===== config.mk =====
export PLATFORM = ihp-sg13g2
export DESIGN_NAME = imem_boot_loader
export DESIGN_NICKNAME = d
export VERILOG_FILES = /design/src/rtl/imem_boot_loader.sv
export SDC_FILE = /design/constraint.sdc
export NUM_CORES = 1
export LEC_CHECK = 0
export BUFFER_PORTS_ARGS = -buffer_cell sg13g2_buf_2
export CAP_MARGIN = 15
export CORE_UTILIZATION = 62
export DETAILED_ROUTE_END_ITERATION = 7
export GPL_TIMING_DRIVEN = 0
export PLACE_DENSITY = 0.87
export SETUP_SLACK_MARGIN = 0.1
export SLEW_MARGIN = 10
export SYNTH_ARGS = -nofsm -noshare
export SYNTH_HDL_FRONTEND = slang
export SYNTH_SLANG_ARGS = --single-unit

===== constraint.sdc =====
create_clock -name clk -period 2.15 [get_ports clk]
set_input_delay 0.3225 -clock clk [delete_from_list [all_inputs] [get_ports clk]]
set_output_delay 0.3225 -clock clk [all_outputs]
set_load 0.01 [all_outputs]

===== src/rtl/imem_boot_loader.sv =====
// Byte-stream program loader: assembles little-endian words from a framed,
// XOR-checksummed stream, writes them to instruction memory, then releases the CPU.
module imem_boot_loader #(
  parameter int unsigned ADDR_WIDTH = 8,
  parameter int unsigned MAX_WORDS  = 256
) (
  input  logic                  clk,
  input  logic                  reset_n,
  input  logic [7:0]            in_data,
  input  logic                  in_valid,
  output logic                  in_ready,
  output logic                  imem_we,
  output logic [ADDR_WIDTH-1:0] imem_addr,
  output logic [31:0]           imem_wdata,
  output logic                  cpu_reset,
  output logic                  done,
  output logic                  error,
  output logic [ADDR_WIDTH:0]   words_loaded
);

  localparam int unsigned CW = ADDR_WIDTH + 1;

  typedef enum logic [2:0] {
    S_HDR0, S_HDR1, S_DATA, S_CSUM, S_DONE, S_ERROR
  } state_t;

  state_t                r_state;
  logic                  r_ready;
  logic                  r_we;
  logic [ADDR_WIDTH-1:0] r_addr;
  logic [31:0]           r_wdata;
  logic                  r_cpu_reset;
  logic                  r_done;
  logic                  r_error;
  logic [CW-1:0]         r_words;
  logic [15:0]           r_count;
  logic [1:0]            r_idx;
  logic [23:0]           r_word;
  logic [7:0]            r_csum;

  logic                  w_xfer;
  logic [15:0]           w_hdr_n;
  logic                  w_last;

  assign w_xfer  = in_valid && r_ready;
  assign w_hdr_n = {in_data, r_count[7:0]};
  // Word being completed now is the final one of the image.
  assign w_last  = ((16'(r_words) + 16'd1) == r_count);

  always_ff @(posedge clk) begin
    if (!reset_n) begin
      r_state     <= S_HDR0;
      r_ready     <= 1'b0;
      r_we        <= 1'b0;
      r_addr      <= '0;
      r_wdata     <= '0;
      r_cpu_reset <= 1'b1;
      r_done      <= 1'b0;
      r_error     <= 1'b0;
      r_words     <= '0;
      r_count     <= '0;
      r_idx       <= '0;
      r_word      <= '0;
      r_csum      <= '0;
    end else begin
      r_we <= 1'b0;
      case (r_state)
        S_HDR0: begin
          r_ready <= 1'b1;
          if (w_xfer) begin
            r_count <= {8'h00, in_data};
            r_state <= S_HDR1;
          end
        end
        S_HDR1: begin
          if (w_xfer) begin
            r_count <= w_hdr_n;
            if (32'(w_hdr_n) > MAX_WORDS) begin
              r_ready <= 1'b0;
              r_error <= 1'b1;
              r_state <= S_ERROR;
            end else if (w_hdr_n == 16'd0) begin
              r_state <= S_CSUM;
            end else begin
              r_state <= S_DATA;
            end
          end
        end
        S_DATA: begin
          if (w_xfer) begin
            r_csum <= r_csum ^ in_data;
            r_idx  <= r_idx + 2'd1;
            if (r_idx == 2'd3) begin
              r_we    <= 1'b1;
              r_addr  <= ADDR_WIDTH'(r_words);
              r_wdata <= {in_data, r_word};
              r_words <= r_words + CW'(1);
              if (w_last) r_state <= S_CSUM;
            end else begin
              r_word <= {in_data, r_word[23:8]};
            end
          end
        end
        S_CSUM: begin
          if (w_xfer) begin
            r_ready <= 1'b0;
            if (in_data == r_csum) begin
              r_done      <= 1'b1;
              r_cpu_reset <= 1'b0;
              r_state     <= S_DONE;
            end else begin
              r_error <= 1'b1;
              r_state <= S_ERROR;
            end
          end
        end
        S_DONE:  r_state <= S_DONE;
        S_ERROR: r_state <= S_ERROR;
        default: r_state <= S_HDR0;
      endcase
    end
  end

  assign in_ready     = r_ready;
  assign imem_we      = r_we;
  assign imem_addr    = r_addr;
  assign imem_wdata   = r_wdata;
  assign cpu_reset    = r_cpu_reset;
  assign done         = r_done;
  assign error        = r_error;
  assign words_loaded = r_words;

endmodule


==> results of run 1 <==
worst paths after layout:
kind / from / end / slack (ps) / depth (start not counted)
min reg2reg: done / done / 290 / 2
max: r_state[1] / imem_addr[4] / 510 / 11
min: reset_n / r_state[0] / 210 / 4
max reg2reg: r_state[1] / imem_addr[4] / 510 / 11
state kept, by name, indices dropped and copies added, names as in the netlist:
register,count
error,1
imem_wdata,32
r_state,3
cpu_reset,1
words_loaded,9
r_word,24
in_ready,1
imem_we,1
r_count,16
imem_addr,8
done,1
r_idx,2
r_csum,8
worst max-delay path: stages (launching register included):
cell and delay, ps:
dfrbpq_1 180, buf_4 90, buf_1 170, inv_4 80, nor4_2 150, buf_2 180
nand3_1 110, buf_2 150, buf_4 110, buf_1 150, nand2_1 90, a21oi_1 80
per-stage QoR:
| stage | instances | power [W] | cell area, µm² | hold slack, ps | utilization |
|---|---|---|---|---|---|
| 2_1_floorplan | 664 | 0.002823 | 10200 | 273.3 | - |
| 3_3_place_gp | 720 | 0.002849 | 10710 | 280.6 | 0.7205 |
| 3_5_place_dp | 754 | 0.002860 | 10960 | 283.7 | 0.7371 |
| 4_1_cts | 776 | 0.003894 | 11370 | 200.1 | 0.7653 |
| 5_1_grt | 776 | 0.003981 | 11370 | 213.4 | 0.7653 |
| 6_report | 776 | 0.003881 | 11370 | 212.7 | 0.7653 |
per-layer routing:
layer / vias up / track usage / share of wire
Metal1: 2270 / - / -
Metal2: 1955 / 0.2661 / 0.53
Metal3: 136 / 0.1546 / 0.43
Metal4: 5 / 0.002566 / 0.037
Metal5: - / 0 / 0.00088
kinds of logic (layout without fill, tap and decap cells):
group           count (synthesis)  count (layout)
other cells                     1             107
compound gates                114             114
mux                             1               1
flops                         107             107
simple gates                  240             240
buf+inv                        58             170
xor+xnor                       37              37
report_power, final:
part | internal (W) | switching, W
registers | 0.00270 | 0.0000100
logic | 0.0000326 | 0.0000899
clock network | 0.000569 | 0.000477
placed cells by master, fill, tap and decap left out, drive strengths merged:
| cell | Yosys | final |
|---|---|---|
| a21o | 5 | 5 |
| a21oi | 79 | 79 |
| a221oi | 4 | 4 |
| a22oi | 11 | 11 |
| and2 | 6 | 6 |
| and3 | 1 | 1 |
| buf | 48 | 155 |
| dfrbpq | 107 | 107 |
| inv | 10 | 15 |
| mux2 | 1 | 1 |
| nand2 | 134 | 134 |
| nand2b | 5 | 5 |
| nand3 | 28 | 28 |
| nand3b | 3 | 3 |
| nand4 | 4 | 4 |
| nor2 | 41 | 41 |
| nor2b | 2 | 2 |
| nor3 | 6 | 6 |
| nor4 | 8 | 8 |
| o21ai | 15 | 15 |
| or3 | 1 | 1 |
| or4 | 1 | 1 |
| tiehi | 1 | 107 |
| xnor2 | 20 | 20 |
| xor2 | 17 | 17 |
area by class of cell:
class,count,area (µm²)
sequential,107,5242
multi-input combinational,392,3598
fill,666,3489
tie,107,776.6
timing repair buffer,90,754.8
buffer,48,524.4
clock buffer,17,391.9
inverter,10,59.88
clock inverter,5,27.22
==> results by group, run 1 <==
Floorplanning
  • Rows: 32
  • Die area: roughly 25000 µm²
  • Core Box Area: approximately 15000 µm²
  • Starting Density: 0.6345
  • Die Height: 158.3 µm
  • I/O pins: 65
  • N_taps: 0
  • Die Wd: between 150 and 200 µm

Logic synthesis
  • Mux cell area share after synthesis: 0.001924
  • #FFs+latches synth: approximately 110
  • Post-synth top area share: 0.5558
  • Post-synthesis compound-gate area fraction: 0.1160
  • Synth cell count leaders: nand2_1, dfrbpq_1, a21oi_1, nor2_1, nand3_1
  • Prevailing post-synth register cell: dfrbpq_1
  • Largest cells by area after synthesis: dfrbpq_1, nand2_1, a21oi_1
  • Post-synthesis xor/xnor area fraction: 0.05695
  • Top-count cell post-synth: nand2_1
  • Synth Area per Inst: between 15 and 20 µm²
  • Simple-Gate Fraction of Synth Area: 0.2066
  • Syn. warnings: 1
  • Synth unique cells: 33
  • Largest family of logic cells by synthesized area: simple AND/OR/NAND/NOR gates
  • Cell Area, Synth: 9431 µm²
  • Sequential share of the synthesized area: 0.5558
  • Cell taking the most area after synthesis: dfrbpq_1
  • Syn Inst Count: roughly 560

Clock network
  • CTS buffer count: 17
  • Hold buffer count at cts: 0
  • CTS tree: built
  • Clock slew at reported path FFs: roughly 40 ps
  • CTS Root Cell: buf_4
  • Clock latency on the worst-skew pair: roughly 340 ps
  • H-tree depth: 4
  • Post-CTS setup buffers: 0
  • CTS-repair resized insts: 0
  • Sink Count: between 100 and 150
  • Max Root-Sink Buffers: 2

Detailed routing
  • Pre-Repair DR Iteration Count: 4
  • Iteration-0 DRC count of the detailed router: ~270
  • Metal2 Wirelength: around 10000 µm
  • Via count: roughly 4.4k
  • DRT antenna net count: 0
  • WL final: approximately 18000 µm
  • Metal4 WL: between 600 and 700 µm
  • Drt drc: 0
  • Mean number of vias per cell: 5.626
  • Routed wl Metal3: just under 8000 µm
  • DR WL/cell: 23.42 µm

Power and ir drop
  • PwrDens: between 300 and 400 nW/µm²
  • Maximum vdd ir drop: between 5 and 6 mV
  • Leakage: roughly 270 nW

STA
  • Final worst path period need: ~1600 ps
  • Fin crit share: 0.7642
  • Slew HR: 0.8119
  • Setup ws final: 507.0 ps
  • Finish-stage setup viols: 0
  • RSZ-0062 raised after global routing: false
  • Setup TNS: 0 ps
  • Max-fanout violation count: 1
  • Worst Clk Skew: around 3.8 ps
  • Worst-Margin Slew: around 470 ps
  • FMAX: between 600 and 700 MHz
  • Pins Over Slew Limit: 0
  • Final Hold Vio Count: 0

Global routing
  • Overall routing resource usage: 0.1027
  • Initial antenna violation count: 0
  • Gr ovfl total: 0
  • Vias in the first global route: ~4.5k
  • First-pass GRT wire length: between 20000 and 30000 µm
  • Largest net degree at the start of global routing: 17

Worst setup path
  • Crit Path Class: flop to flop
  • Startpoint Class: flop
  • WP data arrival: between 1500 and 2000 ps
  • Required @ worst endpoint: 2360 ps
  • Worst Path Max Fanout: 8
  • Worst setup EP type: flop

Layout
  • Area delta synth->final: 20.60%
  • Share of cells above drive strength 1: 0.1314
  • ANT cells: 0
  • Final net count: just under 800

Status
  • Status: finished with violations
  • Failing checks: fanout limit

Min path
  • Worst min-delay path class: input port to flop

Place
  • IO buf count: 56
  • Post-DP HPWL: ~14000 µm
  • Pre-CTS worst setup slack: 513.0 ps
  • RD Place Congestion: approximately 0.54

Flow run
  • Max Cap Viol: 0
No activity file was read; power rests on OpenSTA's default activity.
==> inputs of run 2 (changes only) <==
--- a/config.mk
+++ b/config.mk
@@ -7,10 +7,10 @@
 export LEC_CHECK = 0
 export BUFFER_PORTS_ARGS = -buffer_cell sg13g2_buf_2
 export CAP_MARGIN = 15
-export CORE_UTILIZATION = 62
+export CORE_UTILIZATION = 52
 export DETAILED_ROUTE_END_ITERATION = 7
 export GPL_TIMING_DRIVEN = 0
-export PLACE_DENSITY = 0.87
+export PLACE_DENSITY = 0.77
 export SETUP_SLACK_MARGIN = 0.1
 export SLEW_MARGIN = 10
 export SYNTH_ARGS = -nofsm -noshare
==> constraint.sdc (replaced) <==
create_clock -name clk -period 1.5 [get_ports clk]
set_input_delay 0.225 -clock clk [delete_from_list [all_inputs] [get_ports clk]]
set_output_delay 0.225 -clock clk [all_outputs]
set_load 0.01 [all_outputs]
==> run 2 against run 1 <==
Effect of this change:
- the run still ends with fanout limit unresolved
- register-to-register slack lost 360 ps
- die area grew 15%
- worst hold slack lost 100 ps
- clock skew grew 3.8 ps
- first-iteration DRC count grew 22%
- power grew 43%
- largest cell class unchanged
==> results by group, run 2 (synthesis gave the netlist of run 1 again) <==
Status
  • Status: finished with violations
  • Failing checks: fanout limit

Layout
  • Most frequent cells in the layout: nand2_1, tiehi, dfrbpq_1
  • Area delta synth->final: 25.20%
  • Max reg flops: 32
  • ANT cells: 0
  • Final net count: around 800
  • Finished Layout Cells: roughly 790
  • Commonest non-fill, non-tap cell in the layout: nand2_1
  • Share of cells above drive strength 1: 0.1763
  • # fillers: about 870

Clock network
  • H-tree depth: 4
  • Hold buffer count at cts: 0
  • Sink Count: ~110
  • Clock latency on the worst-skew pair: ~350 ps
  • Max Root-Sink Buffers: 2
  • CTS buffer count: 17
  • CTS Root Cell: buf_4
  • CTS tree: built
  • Clock slew at reported path FFs: roughly 40 ps

STA
  • Max-fanout violation count: 1
  • Final Hold Vio Count: 0
  • Pins Over Slew Limit: 0
  • Worst Clk Skew: roughly 7.6 ps
  • Fin crit share: 0.9008
  • Setup TNS: 0 ps
  • Finish-stage setup viols: 0
  • Slew HR: 0.8084
  • Fin Hold WS: 112.7 ps
  • Final worst path period need: between 1000 and 1500 ps
  • Worst-Margin Slew: approximately 480 ps
  • RSZ-0062 raised after global routing: true
  • FMAX: between 700 and 800 MHz

Detailed routing
  • Iteration-0 DRC count of the detailed router: about 320
  • DRT antenna net count: 0
  • Via count: 4410
  • Mean number of vias per cell: ~5.6
  • Pre-Repair DR Iteration Count: 4
  • DR WL/cell: roughly 23 µm
  • Drt drc: 0
  • Metal2 Wirelength: between 9000 and 10000 µm
  • Routed wl Metal3: ~8000 µm
  • Metal4 WL: around 660 µm
  • WL final: 18640 µm

Floorplanning
  • Core Box Area: between 15000 and 20000 µm²
  • Die Height: around 170 µm
  • Die Wd: around 170 µm
  • Rows: 35
  • Die area: about 29000 µm²
  • N_taps: 0
  • Starting Density: 0.5304
  • I/O pins: 65

Worst setup path
  • Worst setup EP type: flop
  • RR Startpoint: words_loaded[1]
  • WP data arrival: 1560 ps
  • Startpoint Class: flop
  • Worst Reg-to-Reg Cells: 8
  • Worst Path Max Fanout: 8
  • Crit Path Class: flop to flop
  • Worst R2R Setup Slack: between 100 and 150 ps
  • Required @ worst endpoint: ~1700 ps
  • Worst R2R End: r_state[0]

Global routing
  • Largest net degree at the start of global routing: 17
  • Vias in the first global route: about 4.4k
  • Initial antenna violation count: 0
  • Overall routing resource usage: 0.08914
  • Gr ovfl total: 0
  • First-pass GRT wire length: 29350 µm

Place
  • RD Place Congestion: about 0.54
  • Placed Cells: ~750
  • IO buf count: 56
  • Post-DP HPWL: around 14000 µm

Min path
  • Hold endpoint: r_state[0]
  • Worst min-delay path class: input port to flop
  • Worst hold start: reset_n
  • Hold path cells: 4

Flow run
  • Max Cap Viol: 0

Power and ir drop
  • PwrDens: ~470 nW/µm²
  • Leakage: 438.9 nW
  • Maximum vdd ir drop: slightly below 7 mV
## run 2: cell count changes in the layout (fill, tap and decap cells not counted), moves of 5 or more
cell,change
buf_4,+8
dfrbpq_1,-5
buf_8,+6
dfrbpq_2,+5
## run 2: per-layer routing
metal,share of wire,global-route usage,up-vias
Metal3,0.44,0.1396,121
Metal2,0.53,0.2250,1984
Metal1,-,-,2305
Metal4,0.036,0.001266,0
Metal5,0,0,-
## run 2: report_power, final
part           total, W  switching [W]  internal, W
Sequential      0.00389      0.0000154      0.00388
Clock           0.00150       0.000681     0.000816
Combinational  0.000180       0.000131    0.0000487
## run 2: worst max-delay path by stage
stage	slack, ps	end	start	cells past startpoint
after floorplan	290	r_state[0]	words_loaded[2]	6
after global placement	80	r_state[0]	in_data[4]	7
after detailed placement	-130	imem_addr[1]	r_state[1]	10
after CTS	80	imem_wdata[23]	r_state[1]	11
after global routing	90	imem_wdata[0]	r_state[1]	10
final	150	r_state[0]	words_loaded[1]	8
## run 2: area by class of cell
| cell class | count | area [µm²] | area share |
|---|---|---|---|
| Timing Repair Buffer | 108 | 1094 | 0.09266 |
| Buffer | 48 | 555.2 | 0.04702 |
| Inverter | 10 | 59.88 | 0.005071 |
| Clock buffer | 17 | 391.9 | 0.03319 |
| Clock inverter | 5 | 27.22 | 0.002305 |
| Multi-Input combinational cell | 392 | 3652 | 0.3093 |
| Tie cell | 107 | 776.6 | 0.06577 |
| Sequential cell | 107 | 5251 | 0.4447 |
## run 2: what timing repair did
item,4_1_cts,5_1_grt
setup buffers,3,15
pin swaps,2,12
resized for setup,20,40
setup endpoints to repair,73,71
## run 2: worst max-delay path, cell delays in order, from the launching register on
cell,delay [ps]
dfrbpq_2,210
buf_16,80
buf_16,60
nand3_1,90
buf_2,120
xnor2_1,110
a221oi_1,200
nand4_1,180
a221oi_1,150
## run 2: per-stage QoR
stage | area [µm²] | util | worst slack (ps) | power (W)
floorplan | 10200 | - | 288.9 | 0.004046
global placement | 10710 | 0.6022 | 78.06 | 0.004086
detailed placement | 10960 | 0.6161 | -130.5 | 0.004102
CTS | 11460 | 0.6444 | 81.55 | 0.005584
global route | 11810 | 0.6641 | 86.86 | 0.005732
finish | 11810 | 0.6641 | 148.8 | 0.005568
